===== config.mk =====
export PLATFORM = asap7
export DESIGN_NAME = hazard_scoreboard_flat
export DESIGN_NICKNAME = d
export VERILOG_FILES = /design/src/rtl/hazard_scoreboard_if.sv /design/src/rtl/hazard_scoreboard.sv /design/src/flat_wrapper.sv
export SDC_FILE = /design/constraint.sdc
export NUM_CORES = 1
export LEC_CHECK = 0
export BUFFER_PORTS_ARGS = -buffer_cell BUFx2_ASAP7_75t_R
export CAP_MARGIN = 10
export CORE_MARGIN = 2
export CORE_UTILIZATION = 65
export CORNER = BC
export CTS_CLUSTER_SIZE = 28
export DETAILED_ROUTE_END_ITERATION = 8
export HOLD_SLACK_MARGIN = 2.0
export PLACE_DENSITY = 0.94
export SYNTH_ARGS = -nofsm -noshare
export SYNTH_HDL_FRONTEND = slang
export SYNTH_SLANG_ARGS = --single-unit

===== constraint.sdc =====
# times in ps, capacitances in fF
create_clock -name clk -period 622 [get_ports clk]
set_input_delay 62.2 -clock clk [delete_from_list [all_inputs] [get_ports clk]]
set_output_delay 62.2 -clock clk [all_outputs]
set_load 2 [all_outputs]

===== src/rtl/hazard_scoreboard_if.sv =====
// ID-stage hazard query and stall-control bundle between the decode side and the scoreboard.
// master drives the ID instruction fields and freeze/flush requests; slave returns enables and debug counts.
interface hazard_scoreboard_if #(
    parameter int NSTAGE = 5,
    parameter int CNT_W  = 32
);
    logic              id_valid;
    logic [4:0]        rs1_id;
    logic [4:0]        rs2_id;
    logic              rs1_used;
    logic              rs2_used;
    logic [4:0]        rd_id;
    logic              rd_we_id;
    logic              is_load_id;
    logic              is_md_id;
    logic              stall_pipeline;
    logic              flush;
    logic [NSTAGE-1:0] load_en;
    logic              ctrlmux_sel;
    logic              cur_stall;
    logic [1:0]        sd;
    logic [CNT_W-1:0]  raw_stalls;
    logic [CNT_W-1:0]  mem_stalls;
    logic [CNT_W-1:0]  md_stalls;

    modport master (
        output id_valid, rs1_id, rs2_id, rs1_used, rs2_used, rd_id, rd_we_id,
               is_load_id, is_md_id, stall_pipeline, flush,
        input  load_en, ctrlmux_sel, cur_stall, sd, raw_stalls, mem_stalls, md_stalls
    );

    modport slave (
        input  id_valid, rs1_id, rs2_id, rs1_used, rs2_used, rd_id, rd_we_id,
               is_load_id, is_md_id, stall_pipeline, flush,
        output load_en, ctrlmux_sel, cur_stall, sd, raw_stalls, mem_stalls, md_stalls
    );
endinterface


===== src/rtl/hazard_scoreboard.sv =====
// Per-register countdown scoreboard producing RAW / mul-div-busy / memory stalls for the ID stage.
// Latency: outputs are combinational from scoreboard state and current ID inputs (zero cycles).
// Backpressure: stall_pipeline freezes every stage and all scoreboard state; RAW/busy hold PC and IF/ID only.
module hazard_scoreboard #(
    parameter int NSTAGE       = 5,
    parameter int LOAD_BUBBLES = 1,
    parameter int MD_LAT       = 4,
    parameter int CNT_W        = 32
) (
    input logic                clk,
    input logic                rst_n,
    hazard_scoreboard_if.slave sb
);
    localparam int MAX_LAT = (LOAD_BUBBLES > MD_LAT) ? LOAD_BUBBLES : MD_LAT;
    localparam int TW      = $clog2(MAX_LAT + 1);

    localparam logic [1:0] SD_NONE = 2'd0;
    localparam logic [1:0] SD_RAW  = 2'd1;
    localparam logic [1:0] SD_MEM  = 2'd2;
    localparam logic [1:0] SD_BUSY = 2'd3;

    typedef logic [TW-1:0] tmr_t;

    tmr_t             cnt [1:31];
    tmr_t             md_busy;
    logic [31:0]      pend_vec;
    logic             raw;
    logic             busy;
    logic             fire;
    tmr_t             issue_lat;
    logic [NSTAGE-1:0] load_en;
    logic             ctrlmux_sel;
    logic [1:0]       sd;
    logic [CNT_W-1:0] raw_stalls;
    logic [CNT_W-1:0] mem_stalls;
    logic [CNT_W-1:0] md_stalls;

    // x0 never has an entry, so its pending bit is tied low.
    always_comb begin
        pend_vec    = '0;
        for (int i = 1; i < 32; i++) begin
            pend_vec[i] = (cnt[i] != '0);
        end
    end

    assign raw  = sb.id_valid & ((sb.rs1_used & pend_vec[sb.rs1_id]) |
                                 (sb.rs2_used & pend_vec[sb.rs2_id]));
    assign busy = sb.id_valid & sb.is_md_id & (md_busy != '0);
    assign fire = sb.id_valid & ~sb.stall_pipeline & ~sb.flush & ~raw & ~busy;

    always_comb begin
        issue_lat = '0;
        if (sb.is_load_id) begin
            issue_lat = tmr_t'(LOAD_BUBBLES);
        end else if (sb.is_md_id) begin
            issue_lat = tmr_t'(MD_LAT);
        end
    end

    // A squashed ID instruction never stalls, so flush masks raw/busy.
    always_comb begin
        load_en     = '1;
        ctrlmux_sel = 1'b0;
        sd          = SD_NONE;
        if (sb.stall_pipeline) begin
            load_en = '0;
            sd      = SD_MEM;
        end else if (sb.flush) begin
            sd      = SD_NONE;
        end else if (raw || busy) begin
            load_en[1:0] = 2'b00;
            ctrlmux_sel  = 1'b1;
            sd           = raw ? SD_RAW : SD_BUSY;
        end
    end

    always_ff @(posedge clk or negedge rst_n) begin
        if (!rst_n) begin
            for (int i = 1; i < 32; i++) begin
                cnt[i] <= '0;
            end
            md_busy    <= '0;
            raw_stalls <= '0;
            mem_stalls <= '0;
            md_stalls  <= '0;
        end else begin
            if (!sb.stall_pipeline) begin
                // A fresh issue to rd replaces that entry's own decrement (latest latency wins).
                for (int i = 1; i < 32; i++) begin
                    if (fire && sb.rd_we_id && (sb.rd_id == 5'(i))) begin
                        cnt[i] <= issue_lat;
                    end else if (cnt[i] != '0) begin
                        cnt[i] <= cnt[i] - tmr_t'(1);
                    end
                end
                if (fire && sb.is_md_id) begin
                    md_busy <= tmr_t'(MD_LAT);
                end else if (md_busy != '0) begin
                    md_busy <= md_busy - tmr_t'(1);
                end
            end
            if ((sd == SD_MEM) && (mem_stalls != '1)) begin
                mem_stalls <= mem_stalls + CNT_W'(1);
            end
            if ((sd == SD_RAW) && (raw_stalls != '1)) begin
                raw_stalls <= raw_stalls + CNT_W'(1);
            end
            if ((sd == SD_BUSY) && (md_stalls != '1)) begin
                md_stalls <= md_stalls + CNT_W'(1);
            end
        end
    end

    assign sb.load_en     = load_en;
    assign sb.ctrlmux_sel = ctrlmux_sel;
    assign sb.cur_stall   = sb.stall_pipeline;
    assign sb.sd          = sd;
    assign sb.raw_stalls  = raw_stalls;
    assign sb.mem_stalls  = mem_stalls;
    assign sb.md_stalls   = md_stalls;
endmodule


===== src/flat_wrapper.sv =====
// flat-port wrapper written by rule: the top's interface ports become plain ports
module hazard_scoreboard_flat 
#(
    parameter int NSTAGE       = 5,
    parameter int LOAD_BUBBLES = 1,
    parameter int MD_LAT       = 4,
    parameter int CNT_W        = 32
)
  (clk, rst_n, sb_id_valid, sb_rs1_id, sb_rs2_id, sb_rs1_used, sb_rs2_used, sb_rd_id, sb_rd_we_id, sb_is_load_id, sb_is_md_id, sb_stall_pipeline, sb_flush, sb_load_en, sb_ctrlmux_sel, sb_cur_stall, sb_sd, sb_raw_stalls, sb_mem_stalls, sb_md_stalls);
  hazard_scoreboard_if #(.NSTAGE(NSTAGE), .CNT_W(CNT_W)) sb_i ();
  input logic clk;
  input logic rst_n;
  input wire logic [$bits(sb_i.id_valid)-1:0] sb_id_valid;
  input wire logic [$bits(sb_i.rs1_id)-1:0] sb_rs1_id;
  input wire logic [$bits(sb_i.rs2_id)-1:0] sb_rs2_id;
  input wire logic [$bits(sb_i.rs1_used)-1:0] sb_rs1_used;
  input wire logic [$bits(sb_i.rs2_used)-1:0] sb_rs2_used;
  input wire logic [$bits(sb_i.rd_id)-1:0] sb_rd_id;
  input wire logic [$bits(sb_i.rd_we_id)-1:0] sb_rd_we_id;
  input wire logic [$bits(sb_i.is_load_id)-1:0] sb_is_load_id;
  input wire logic [$bits(sb_i.is_md_id)-1:0] sb_is_md_id;
  input wire logic [$bits(sb_i.stall_pipeline)-1:0] sb_stall_pipeline;
  input wire logic [$bits(sb_i.flush)-1:0] sb_flush;
  output wire logic [$bits(sb_i.load_en)-1:0] sb_load_en;
  output wire logic [$bits(sb_i.ctrlmux_sel)-1:0] sb_ctrlmux_sel;
  output wire logic [$bits(sb_i.cur_stall)-1:0] sb_cur_stall;
  output wire logic [$bits(sb_i.sd)-1:0] sb_sd;
  output wire logic [$bits(sb_i.raw_stalls)-1:0] sb_raw_stalls;
  output wire logic [$bits(sb_i.mem_stalls)-1:0] sb_mem_stalls;
  output wire logic [$bits(sb_i.md_stalls)-1:0] sb_md_stalls;
  assign sb_i.id_valid = sb_id_valid;
  assign sb_i.rs1_id = sb_rs1_id;
  assign sb_i.rs2_id = sb_rs2_id;
  assign sb_i.rs1_used = sb_rs1_used;
  assign sb_i.rs2_used = sb_rs2_used;
  assign sb_i.rd_id = sb_rd_id;
  assign sb_i.rd_we_id = sb_rd_we_id;
  assign sb_i.is_load_id = sb_is_load_id;
  assign sb_i.is_md_id = sb_is_md_id;
  assign sb_i.stall_pipeline = sb_stall_pipeline;
  assign sb_i.flush = sb_flush;
  assign sb_load_en = sb_i.load_en;
  assign sb_ctrlmux_sel = sb_i.ctrlmux_sel;
  assign sb_cur_stall = sb_i.cur_stall;
  assign sb_sd = sb_i.sd;
  assign sb_raw_stalls = sb_i.raw_stalls;
  assign sb_mem_stalls = sb_i.mem_stalls;
  assign sb_md_stalls = sb_i.md_stalls;
  hazard_scoreboard #(.NSTAGE(NSTAGE), .LOAD_BUBBLES(LOAD_BUBBLES), .MD_LAT(MD_LAT), .CNT_W(CNT_W)) u_core (.clk(clk), .rst_n(rst_n), .sb(sb_i));
endmodule

=== Yosys cells after proc, flatten, opt, wreduce, memory -nomap -nowiden ===
Cells that the tools add are included.

* Bits in registers: 192
* Bits in latches: 0
* RAM bits: 0
* Memory bits (read-only): 0
* Bits of input ports: 25
* Output and inout port bits: 105
* Logic and storage cells: 337
* Memories: 0

* Add/sub/neg operators: 35
* Multipliers: 0
* Div/mod/pow operators: 0
* $lt $le $gt $ge: 2
* Equal/unequal tests: 37
* Shift-type cells: 0
* Muxes and demuxes: 81
* Bitwise operators: 14
* Reductions and logical operators: 133

{| class="wikitable"
|+ Operators with widths
! kind !! count
|-
| 2-to-1 mux 3 bit || 67
|-
| adder 32 x 1 -> 32 bit (second input constant) || 3
|-
| inequality test 32 bit (second input constant) || 3
|-
| nonzero test 3 bit || 32
|-
| subtractor 3 x 1 -> 3 bit (second input constant) || 32
|-
| == test 5 bit (second input constant) || 16
|-
| AND reduction 2 bit || 32
|-
| nonzero test 2 bit || 32
|-
| == test 5 x 4 -> 1 bit (second input constant) || 8
|-
| logical AND 1 bit || 36
|-
| == test 5 x 3 -> 1 bit (second input constant) || 4
|-
| 2-to-1 mux 2 bit || 7
|-
| < comparator 5 x 6 -> 1 bit (second input constant) || 2
|-
| binary-select mux 1 bit (select 5 bit) || 2
|-
| == test 5 x 2 -> 1 bit (second input constant) || 2
|-
| AND 1 bit || 9
|-
| == test 5 x 1 -> 1 bit (second input constant) || 1
|-
| 2-to-1 mux 1 bit || 5
|-
| == test 2 bit (second input constant) || 2
|-
| NOT 1 bit || 4
|-
| == test 2 x 1 -> 1 bit (second input constant) || 1
|-
| logical OR 1 bit || 1
|-
| OR 1 bit || 1
|}

=== Longest topological paths before layout ===
Gate-level depths: netlist of the first run.

* Word-level depth: 13
* Mapped depth: 12
* Mapped depth without buffers: 9

=== Worst setup path before layout of the first run ===
OpenSTA, ideal clock, no wires.

* Path type: input port to output port
* From: in sb_rs2_id[0]
* To: out sb_sd[0]
* Arrival: 313.7 ps
* Required time: 559.8 ps
* Setup slack: 246.1 ps
* Stages on the path: 12
* Path buffers: 4
* Path through: BUFx2 > BUFx2 > AND3x1 > OA31x2 > AO32x1 > OA221x2 > NOR2x1 > BUFx2 > AND2x2 > OR3x1 > INVx1 > BUFx2

* Word-level cells in the longest chain between the ends: 9

{| class="wikitable"
|+ Ends and longest elaborated chain
! item !! RTL line !! source
|-
| start: declaration || flat_wrapper.sv:15 || <nowiki>input wire logic [$bits(sb_i.rs2_id)-1:0] sb_rs2_id;</nowiki>
|-
| binary-select mux 1 bit (select 5 bit) || hazard_scoreboard.sv:47 || <nowiki>(sb.rs2_used & pend_vec[sb.rs2_id]));</nowiki>
|-
| 2-to-1 mux 1 bit (not written as such) || hazard_scoreboard.sv:47 ||
|-
| AND 1 bit || hazard_scoreboard.sv:47 ||
|-
| OR 1 bit || hazard_scoreboard.sv:46 || <nowiki>assign raw = sb.id_valid & ((sb.rs1_used & pend_vec[sb.rs1_id]) |</nowiki>
|-
| AND 1 bit || hazard_scoreboard.sv:46 ||
|-
| logical OR 1 bit || hazard_scoreboard.sv:70 || <nowiki>end else if (raw || busy) begin</nowiki>
|-
| 2-to-1 mux 2 bit || hazard_scoreboard.sv:70 ||
|-
| 2-to-1 mux 2 bit || hazard_scoreboard.sv:68 || <nowiki>end else if (sb.flush) begin</nowiki>
|-
| 2-to-1 mux 2 bit || hazard_scoreboard.sv:65 || <nowiki>if (sb.stall_pipeline) begin</nowiki>
|-
| end: declaration || flat_wrapper.sv:27 || <nowiki>output wire logic [$bits(sb_i.sd)-1:0] sb_sd;</nowiki>
|}

Every way passes these cells. The select of a mux whose other input is x is not followed.

=== Worst setup path after layout of the first run ===
* From: reg u_core.cnt[67] (netlist bit)
* To: out sb_sd[0]

* Word-level cells in the longest chain between the ends: 10
* Elaborated cells between the ends (all ways): 13
* Those cells by class: mux: 7; bitwise: 4; reduce/logical: 2

{| class="wikitable"
|+ Ends and longest elaborated chain
! item !! RTL line !! source
|-
| start: declaration || hazard_scoreboard.sv:24 || <nowiki>tmr_t cnt [1:31];</nowiki>
|-
| start signal: indexed assignment || hazard_scoreboard.sv:91 || <nowiki>cnt[i] <= issue_lat;</nowiki>
|-
| start signal: indexed assignment || hazard_scoreboard.sv:93 || <nowiki>cnt[i] <= cnt[i] - tmr_t'(1);</nowiki>
|-
| nonzero test 3 bit * || hazard_scoreboard.sv:42 || <nowiki>pend_vec[i] = (cnt[i] != '0);</nowiki>
|-
| binary-select mux 1 bit (select 5 bit) (on tied branches) || hazard_scoreboard.sv:46, hazard_scoreboard.sv:47 ||
|-
| 2-to-1 mux 1 bit (on tied branches) || hazard_scoreboard.sv:46, hazard_scoreboard.sv:47 ||
|-
| AND 1 bit (on tied branches) || hazard_scoreboard.sv:46, hazard_scoreboard.sv:47 ||
|-
| OR 1 bit * || hazard_scoreboard.sv:46 ||
|-
| AND 1 bit * || hazard_scoreboard.sv:46 ||
|-
| logical OR 1 bit * || hazard_scoreboard.sv:70 ||
|-
| 2-to-1 mux 2 bit * || hazard_scoreboard.sv:70 ||
|-
| 2-to-1 mux 2 bit * || hazard_scoreboard.sv:68 ||
|-
| 2-to-1 mux 2 bit * || hazard_scoreboard.sv:65 ||
|}

Mark *: on every way between the ends. The rest lies on a longest branch, timed or not. The select of a mux whose other input is x is not followed.

==> results of run 1 <==
[worst register-to-register path: stages, from the launching register on]
cell and delay [ps]:
DFFASRHQNx1 57, OR4x1 41, OR4x1 49, OR4x2 46, OR3x1 41, OR5x1 38, AND3x2 17, NAND2x2 40
OR5x1 44, XNOR2x2 22
[cell usage after synthesis, types with 4 or more instances]
cell         count
AND4x1          29
XNOR2x1         12
AO21x1          39
NAND2x2          5
OR5x1           20
AO32x1          13
OA31x2          10
AO221x1         55
DFFASRHQNx1    192
AOI21x1         27
OA21x2          11
XNOR2x2         54
INVx1          213
OR2x2           37
AND2x2          43
OR4x1           58
NAND2x1         34
OA211x2          9
AND4x2           4
NAND3x1         19
AND3x1          69
BUFx6f           5
OAI21x1         32
BUFx2           46
OR3x1           44
AOI211x1        46
NOR2x1          30
[worst paths after layout]
check / from / end / slack [ps] / depth (start not counted)
hold / removal: rst_n / u_core.sb.raw_stalls[28]$_DFFE_PN0P_ / 9 / 1
hold reg to reg: u_core.sb.md_stalls[31]$_DFFE_PN0P_ / u_core.sb.md_stalls[31]$_DFFE_PN0P_ / 41 / 1
setup / recovery: u_core.cnt[67]$_DFFE_PN0P_ / sb_sd[0] / 185 / 10
max in group asynchronous: rst_n / u_core.cnt[70]$_DFFE_PN0P_ / 497 / 2
min in group clk: sb_is_md_id / u_core.md_busy[2]$_DFFE_PN0P_ / 12 / 2
setup reg to reg: u_core.sb.md_stalls[0]$_DFFE_PN0P_ / u_core.sb.md_stalls[22]$_DFFE_PN0P_ / 212 / 9
[logic make-up after synthesis]
family                    after synthesis  share of synthesized area
AOI/OAI and AO/OA                     251                      0.199
xor gates and xnor gates               66                     0.0633
buffers and inverters                 265                     0.0793
DFF                                   192                      0.428
other                                   1                   0.000257
and+or+nand+nor                       401                      0.230
[stage by stage]
step,instance area (um2),utilization
final,195,0.762
after global routing,195,0.762
after CTS,195,0.761
after detailed placement,187,0.731
after global placement,187,0.731
after floorplan,178,-
[where the power goes]
group          switching [mW]  internal [mW]  leakage, nW  total (mW)
combinational           0.187          0.176         69.6       0.363
sequential             0.0983          0.426         20.9       0.525
clock                   0.226          0.183         5.22       0.409
total                   0.512          0.785         95.7        1.30
[state kept, by name (all words and copies together) (netlist names)]
| register | count |
|---|---|
| u_core.cnt | 93 |
| u_core.md_busy | 3 |
| u_core.sb.md_stalls | 32 |
| u_core.sb.mem_stalls | 32 |
| u_core.sb.raw_stalls | 32 |
[area by class of cell]
type / count / area (um2) / share of cell area
clock inverters: 15 / 4.29 / 0.0219
clock buffers: 17 / 3.37 / 0.0172
tie cells: 192 / 8.40 / 0.0430
repair buffers: 133 / 10.1 / 0.0516
flip-flops and latches: 192 / 72.8 / 0.373
well taps: 118 / 3.44 / 0.0176
inverters: 213 / 9.32 / 0.0477
multi-input cells: 718 / 83.7 / 0.428
[routing by layer]
metal	track usage	vias up	part of all wire	wire length [um]
M1	-	4498	-	-
M2	0.233	6880	0.31	1100
M3	0.210	1118	0.50	1800
M4	0.0405	128	0.16	579
M5	0.0233	2	0.028	100
M6	0	0	0.0011	4
M7	0	-	0	0
==> reports/metrics.cfg, run 1 <==
[timing]
hold_violations = 0
maxSlewHeadroom = 0.304
finalWorstSetupSlack_ps = 185
setup_violations = 0
fmax_mhz = 2290
min_period_ps = 437
worstMarginPinSlew_ps = 223
tns_ps = 0
rsz0062_at_grt = no
timing.final.max_slew_violations = 0
fin_skew_ps = 6.68
hold_slack_ps = 8.69
fin_crit_sh = 0.702

[logic_synthesis]
ys_seq_area_frac = 0.428
synth.avg_cell_area_um2 = 0.145
netlist_top_cells_area = DFFASRHQNx1 (43%), INVx1 (5.5%), XNOR2x2 (5.1%)
synth.distinct_cells = 38
yosysWarnings = 1
ys_seq_elements = 192
netlist_area_um2 = 170
synth_top_area_frac = 0.428
synth_top_area_cell = DFFASRHQNx1
synth_flop_cell = DFFASRHQNx1
synthesis.instances = 1176
synthArstFlopShare = 1.00

[placed_design]
hpwl_um = 2580
pre_cts_slack_ps = 200
gp_congestion = 0.598
portBuffers = 129
place_inst = 1565

[clock_network]
clockBufferDepth = 2
cts.hold.buffers_added = 0
h-tree-depth = 4
clock-sinks = 192
cts_setup_buffers = 0
cts_root_buf = BUFx4
tritoncts = done
clock_latency_ps = 67
cts-resized-gates = 0
clk_pin_slew_ps = 17
cts_made_buffers = 17

[pwr]
cellPowerDensity_nw_per_um2 = 6640
finalPower_mw = 1.30
power_leakage_nw = 95.7
vdd_drop_max_uv = 4040

[setup_path]
startpoint_type = register
crit_slowest_cell = DFFASRHQNx1
endpoint_kind = output port
cp_slowest_stage_delay_ps = 59
arrival_ps = 375
critPathKind = reg -> out
crit_family = simple AND/OR/NAND/NOR gates
cp_cell_sequence = NAND3x1 > AND3x1 > OA31x2 > AO22x1 > OA221x2 > NOR2x1 > AND2x2 > OR3x1 > INVx1 > BUFx2
crit_buf_inv = 2
critPathRequiredTime_ps = 560
crit_fanout = 17

[detailed_routing]
vias = 12600
viasPerCell = 7.90
wl_um = 3590
first_pass_iters = 4
route.detailed.wl_per_inst_um = 2.24
drc = 0
ant_nets = 0
first_iter_violations = 545

[cells_and_area]
num_antenna_cells = 0
syn_to_final_growth_pct = 14.9
fillers = 1116
drive_gt1_frac = 0.234
fin_cells = 1598
nets = 1492
layout_commonest_cell = INVx1
final_cell_mix = INVx1 (213), DFFASRHQNx1 (192), TIEHIx1 (192), BUFx2 (128), AND3x1 (69)

[run]
drv_cap = 0

[die]
initial_utilization = 0.663
row_count = 59
die_y_um = 20.2
core-area_um2 = 256
pin_count = 130
dieArea_um2 = 407
die_w_um = 20.2

[grt]
gr-usage-all-layers = 0.103
grt_pass1_vias = 11200
grt_overflow = 0
grt_max_degree = 119
grt_pass1_wl_um = 5670

[min_path]
hold_path_class = in -> async

[status]
outcome = finished, final reports clean

No activity file was read; power rests on OpenSTA's default activity.
==> run 2: changes to the inputs <==
- ABC_AREA: unset -> 1
- CORE_UTILIZATION: 65 -> 62
- PLACE_DENSITY: 0.94 -> 0.89
- clock period: 622 -> 405 ps (I/O delays scaled with it)
==> run 2 against run 1 <==
  * Global-route usage increased by 0.51 points
  * Highest routed layer unchanged
  * Critical endpoint is now sb_sd[1]
  * Sequential share of layout area decreased by 9.3 points
  * Sequential cell count unchanged
  * Worst setup slack got worse by 170 ps
  * Final area increased by 33%
==> reports/metrics.cfg, run 2 <==
[detailed_routing]
first_pass_iters = 4  ; unchanged
wl_um = 4990  ; +39%
viasPerCell = 7.44  ; -5.8%
drc = 0  ; unchanged
vias = 17200  ; +36%
first_iter_violations = 399  ; -27%
ant_nets = 0  ; unchanged
route.detailed.wl_per_inst_um = 2.16  ; -3.7%

[setup_path]
crit_slowest_cell = DFFASRHQNx1
path_common_cell = NAND2x1
cp_cell_sequence = NAND2x1 > NOR2x1 > NAND2x1 > AND3x1 > NOR2x1 > INVx1 > NAND2x1 > NAND2x1 > NAND2x1 > NAND2x1 > AOI21x1 > NOR2x1 > NAND2x1 > NAND2x1 > BUFx2
arrival_ps = 346  ; -29 ps
critPathKind = reg -> out
crit_buf_inv = 2  ; unchanged
cp_slowest_stage_delay_ps = 45  ; -14 ps
endpoint_kind = output port
crit_family = simple AND/OR/NAND/NOR gates
critPathRequiredTime_ps = 365  ; -195 ps
crit_fanout = 4  ; -13
startpoint_type = register

[die]
core-area_um2 = 373  ; +45%
pin_count = 130  ; unchanged
dieArea_um2 = 553  ; +36%
initial_utilization = 0.633  ; -0.0299
die_w_um = 23.5  ; +17%
row_count = 71  ; +20%
die_y_um = 23.5  ; +17%

[logic_synthesis]
synthAdderAreaFrac = 0  ; unchanged
synth_xor_area_frac = 0.0652  ; +0.00195
ys_seq_area_frac = 0.308  ; -0.120
yosysMostFrequentCell = OAI21x1
synth.distinct_cells = 40  ; +5.3%
synthesis.instances = 1869  ; +59%
yosysWarnings = 1  ; unchanged
synthSimpleGateAreaFrac = 0.289  ; +0.0590
synthArstFlopShare = 1.00  ; unchanged
synth_flop_cell = DFFASRHQNx1
ys_seq_elements = 192  ; unchanged
synth-compound-area-share = 0.250  ; +0.0514
netlist_top_cells_area = DFFASRHQNx1 (31%), OAI21x1 (16%), NAND2x1 (8.7%)
synth_top_area_cell = DFFASRHQNx1
synth_comb_area_leader = simple AND/OR/NAND/NOR gates
netlist_area_um2 = 236  ; +39%
synth_top_area_frac = 0.308  ; -0.120
synth.top_cells.by_count = OAI21x1 (317), INVx1 (292), NAND2x1 (235)
synth.avg_cell_area_um2 = 0.126  ; -13%

[min_path]
hold_path_class = in -> reg

[clock_network]
tritoncts = done
cts_made_buffers = 17  ; unchanged
cts.hold.buffers_added = 1  ; +1
clockBufferDepth = 2  ; unchanged
clock_latency_ps = 67  ; about the same
clock-sinks = 192  ; unchanged
cts_root_buf = BUFx4
clk_pin_slew_ps = 15  ; -3 ps
cts_setup_buffers = 0  ; unchanged
cts-resized-gates = 0  ; unchanged
h-tree-depth = 4  ; unchanged

[timing]
setup_violations = 0  ; unchanged
rsz0062_at_grt = no
fin_skew_ps = 5.83  ; -0.849 ps
min_period_ps = 387
worstMarginPinSlew_ps = 241  ; +18.3 ps
fin_crit_sh = 0.954
fmax_mhz = 2590
timing.final.max_slew_violations = 0  ; unchanged
tns_ps = 0  ; unchanged
maxSlewHeadroom = 0.247  ; -0.0572
hold_violations = 0  ; unchanged

[placed_design]
hpwl_um = 3710  ; +43%
portBuffers = 129  ; unchanged
gp_congestion = 0.622  ; +4.1%

[grt]
grt_pass1_wl_um = 8070  ; +42%
grt_overflow = 0  ; unchanged
grt_max_degree = 87  ; -27%
gr-usage-all-layers = 0.109  ; +0.00506
grt_pass1_vias = 16300  ; +46%

[pwr]
power_leakage_nw = 131  ; +37%
pwr-share-clk = 0.149  ; -0.166
p_switching_mw = 1.92  ; +280%
cellPowerDensity_nw_per_um2 = 16100  ; +140%
combPwrFrac = 0.564  ; +0.284
vdd_drop_max_uv = 5350  ; +33%
p_int_mw = 2.28  ; +190%
power_frac_seq = 0.287  ; -0.118
switching_share = 0.458  ; +0.0634
finalPower_mw = 4.20  ; +220%

[cells_and_area]
largest_register = u_core.cnt
largest_register_ffs = 93  ; unchanged
layout_commonest_cell = OAI21x1
syn_to_final_growth_pct = 10.4
fillers = 1746  ; +56%
num_antenna_cells = 0  ; unchanged
drive_gt1_frac = 0.180  ; -0.0544
final_cell_mix = OAI21x1 (317), INVx1 (291), NAND2x1 (235), NOR2x1 (216)
nets = 2179  ; +46%

[run]
drv_cap = 0  ; unchanged

[status]
outcome = finished, final reports clean

run 2: cell count changes after synthesis, moves of 35 or more:
cell / before / now
OR4x1: 58 / 7
XOR2x2: 0 / 95
OR3x1: 44 / 2
OAI21x1: 32 / 317
NOR3x1: 3 / 53
AOI21x1: 27 / 146
NOR2x1: 30 / 216
AOI211x1: 46 / 0
AO221x1: 55 / 0
XNOR2x2: 54 / 1
AO21x1: 39 / 4
INVx1: 213 / 292
NAND2x1: 34 / 235
run 2: per-layer routing:
| layer | GRT usage | vias up | wire length (um) |
|---|---|---|---|
| M5 | 0.0265 | 2 | 162 |
| M2 | 0.238 | 9466 | 1640 |
| M1 | - | 6392 | - |
| M3 | 0.241 | 1187 | 2660 |
| M4 | 0.0172 | 136 | 519 |
| M6 | 0 | 0 | 1 |
| M7 | 0 | - | 0 |
run 2: path summary, 6_finish.rpt:
path                                                      startpoint                                    to  slack (ps)  cells past startpoint
worst max-delay path                      u_core.cnt[39]$_DFFE_PN0P_                              sb_sd[1]          18                     15
worst min register to register  u_core.sb.raw_stalls[13]$_DFFE_PN0P_  u_core.sb.raw_stalls[13]$_DFFE_PN0P_          39                      1
worst min-delay path                                     sb_is_md_id         u_core.md_busy[2]$_DFFE_PN0P_           7                      4
worst max register to register    u_core.sb.md_stalls[0]$_DFFE_PN0P_   u_core.sb.md_stalls[20]$_DFFE_PN0P_          29                     15
max in group asynchronous                                      rst_n            u_core.cnt[81]$_DFFE_PN0P_         300                      3
min in group asynchronous                                      rst_n            u_core.cnt[50]$_DFFE_PN0P_           9                      2
run 2: logic make-up after synthesis:
| family | count (synthesis) |
|---|---|
| flip-flops | 192 |
| other | 1 |
| AND/OR/NAND/NOR | 694 |
| XOR/XNOR | 96 |
| buffers and inverters | 384 |
| AO/OA/AOI/OAI | 502 |
run 2: metrics by stage:
step	setup slack (ps)	std cells	instance area (um2)	hold WS, ps	util
global placement	44.9	2275	254	37.9	0.682
CTS	18.2	2307	261	2.11	0.699
global route	1.31	2308	261	4.15	0.699
floorplan	77.9	2060	244	23.6	-
detailed placement	40.4	2275	254	38.2	0.682
finish	18.5	2308	261	7.44	0.699
run 2: area by class of cell:
| cell class | instances | area, um2 | area share |
|---|---|---|---|
| tie | 192 | 8.40 | 0.0322 |
| clock buffer | 22 | 4.48 | 0.0172 |
| inverter | 300 | 13.3 | 0.0511 |
| sequential | 192 | 72.8 | 0.279 |
| timing repair buffer | 159 | 12.8 | 0.0491 |
| tap | 142 | 4.14 | 0.0159 |
| clock inverter | 9 | 1.84 | 0.00705 |
| multi-input combinational | 1292 | 143 | 0.548 |
run 2: worst min-delay path, stage by stage:
cell and delay, ps:
BUFx2 11, BUFx2 16, INVx1 10, OAI22x1 7
run 2: power by group through the flow:
stage	logic [mW]	registers, mW	clock network [mW]
global placement	2.31	1.21	0
finish	2.37	1.20	0.625
detailed placement	2.36	1.22	0
global route	2.47	1.22	0.653
CTS	2.37	1.20	0.630
floorplan	2.09	1.19	0
==> run 3: changes to the inputs <==
- CORE_ASPECT_RATIO: unset -> 1.1
==> run 3 against run 2 <==
  * Critical path depth unchanged
  * Sequential power about the same
  * Hold slack worse by 2.1 ps
  * Utilization down 0.72 points
  * Clock power down 6.7%
  * Cell count up 0.43%
  * Combinational power about the same
  * Global-route usage down 0.14 points
  * Count of clock-buffer cells in the layout up 2
  * Die area about the same
  * Sequential share of layout area up 0.11 points
  * Largest cell class unchanged
  * Highest routed layer is now M5
==> reports/metrics.cfg, run 3 (synthesis gave the netlist of run 2 again) <==
[cells_and_area]
largest_register = u_core.cnt
fin_cells = 2318  ; +0.43%
num_antenna_cells = 0  ; unchanged
drive_gt1_frac = 0.181  ; +0.000756
syn_to_final_growth_pct = 9.98
layout_commonest_cell = OAI21x1
largest_register_ffs = 93  ; unchanged
final_cell_mix = OAI21x1 (317), INVx1 (291), NAND2x1 (235), NOR2x1 (216)
fillers = 1878  ; +7.6%
nets = 2181  ; +0.092%

[detailed_routing]
first_iter_violations = 303  ; -24%
viasPerCell = 7.35  ; -1.3%
first_pass_iters = 4  ; unchanged
route.detailed.wl_per_inst_um = 2.10  ; -2.9%
drc = 0  ; unchanged
vias = 17000  ; -0.91%
wl_um = 4860  ; -2.5%
ant_nets = 0  ; unchanged

[timing]
rsz0062_at_grt = no
hold_slack_ps = 5.30  ; -2.14 ps
fmax_mhz = 2620  ; +1.3%
hold_violations = 0  ; unchanged
min_period_ps = 382  ; -4.86 ps
worstMarginPinSlew_ps = 296  ; +55.2 ps
setup_violations = 0  ; unchanged
timing.final.max_slew_violations = 0  ; unchanged
tns_ps = 0  ; unchanged
maxSlewHeadroom = 0.0744  ; -0.172
fin_crit_sh = 0.942  ; -0.0120
fin_skew_ps = 4.63  ; -1.21 ps

[placed_design]
place_inst = 2285  ; +0.44%
gp_congestion = 0.599  ; -3.8%
portBuffers = 129  ; unchanged
hpwl_um = 3660  ; -1.3%

[die]
row_count = 75  ; +5.6%
dieArea_um2 = 553  ; about the same
die_y_um = 24.5  ; +4.0%
core-area_um2 = 375  ; +0.65%
initial_utilization = 0.629  ; -0.00406
die_w_um = 22.6  ; -3.9%
pin_count = 130  ; unchanged

[setup_path]
arrival_ps = 341  ; -5 ps
cp_slowest_stage_delay_ps = 50  ; +5 ps
rr_worst_depth = 16  ; +1
crit_slowest_cell = DFFASRHQNx1
path_common_cell = NAND2x1
reg2reg_slack_ps = 32  ; +2 ps
crit_family = simple AND/OR/NAND/NOR gates
critPathRequiredTime_ps = 365  ; about the same
crit_buf_inv = 3  ; +1
endpoint_kind = output port
crit_fanout = 4  ; unchanged
critPathKind = reg -> out
cp_cell_sequence = AND3x1 > INVx1 > NAND2x1 > NAND3x1 > NOR2x1 > INVx1 > NAND2x1 > NAND2x1 > NAND2x1 > NAND2x1 > AOI21x1 > NOR2x1 > NAND2x1 > NAND2x1 > BUFx2
r2r-end = u_core.sb.mem_stalls[29]$_DFFE_PN0P_
crit-reg2reg-launch = u_core.sb.mem_stalls[1]$_DFFE_PN0P_
startpoint_type = register

[clock_network]
clock-sinks = 192  ; unchanged
tritoncts = done
cts-resized-gates = 0  ; unchanged
clockBufferDepth = 2  ; unchanged
clk_pin_slew_ps = 14  ; about the same
h-tree-depth = 4  ; unchanged
clock_latency_ps = 66  ; about the same
cts.hold.buffers_added = 1  ; unchanged
cts_root_buf = BUFx4
cts_made_buffers = 17  ; unchanged
cts_setup_buffers = 0  ; unchanged

[grt]
grt_max_degree = 109  ; +25%
grt_pass1_wl_um = 7860  ; -2.7%
grt_overflow = 0  ; unchanged
grt_pass1_vias = 15900  ; -2.1%
gr-usage-all-layers = 0.107  ; -0.00138

[status]
outcome = finished, final reports clean

[pwr]
vdd_drop_max_uv = 5090  ; -4.9%
cellPowerDensity_nw_per_um2 = 16000  ; -0.74%
power_leakage_nw = 131  ; -0.42%

[min_path]
hold_path_class = in -> async

[run]
drv_cap = 0  ; unchanged

## run 3: cell types whose count changed in the layout (fill, tap and decap cells not counted), sizes merged
cell	previous run	this run
CKINVDC	4	0
BUF	181	185
INV	305	307
## run 3: worst max-delay path by stage
stage          slack (ps)                                   end                                start  depth (start not counted)
2_1_floorplan          78  u_core.sb.raw_stalls[18]$_DFFE_PN0P_  u_core.sb.raw_stalls[0]$_DFFE_PN0P_                         16
3_3_place_gp           39            u_core.cnt[28]$_DFFE_PN0P_                         sb_rs2_id[0]                         18
3_5_place_dp           36            u_core.cnt[28]$_DFFE_PN0P_                         sb_rs2_id[0]                         18
4_1_cts                20                              sb_sd[1]           u_core.cnt[42]$_DFFE_PN0P_                         15
5_1_grt                 5                              sb_sd[1]           u_core.cnt[43]$_DFFE_PN0P_                         15
6_report               23                              sb_sd[1]           u_core.cnt[42]$_DFFE_PN0P_                         15
## run 3: routing by layer
layer | routed length, um | vias up | global-route usage
M1 | - | 6395 | -
M2 | 1580 | 9306 | 0.232
M3 | 2560 | 1185 | 0.235
M4 | 538 | 141 | 0.0215
M5 | 186 | 0 | 0.0302
M6 | 0 | 0 | 0
M7 | 0 | - | 0
## run 3: area by class of cell
class                      instances  area (um2)  area share
multi-input combinational       1292         143       0.550
tie                              192        8.40      0.0324
clock buffer                      24        4.46      0.0172
tap                              150        4.37      0.0168
inverter                         300        13.3      0.0513
timing repair buffer             161        12.8      0.0493
sequential                       192        72.8       0.280
clock inverter                     7       0.598     0.00230
## run 3: per-stage QoR
| stage | utilization | worst slack (ps) | power [mW] | cell area, um2 |
|---|---|---|---|---|
| CTS | 0.692 | 19.9 | 4.16 | 260 |
| global placement | 0.678 | 39.2 | 3.52 | 254 |
| finish | 0.692 | 23.3 | 4.15 | 260 |
| floorplan | - | 77.9 | 3.28 | 244 |
| detailed placement | 0.678 | 36.2 | 3.57 | 254 |
| global route | 0.692 | 4.59 | 4.31 | 260 |
## run 3: report_power, final
group          leakage, nW  internal (mW)  switching [mW]  total [mW]
Combinational          105          0.980            1.39        2.37
Sequential            21.4          0.968           0.235        1.20
Clock                 4.62          0.314           0.269       0.583
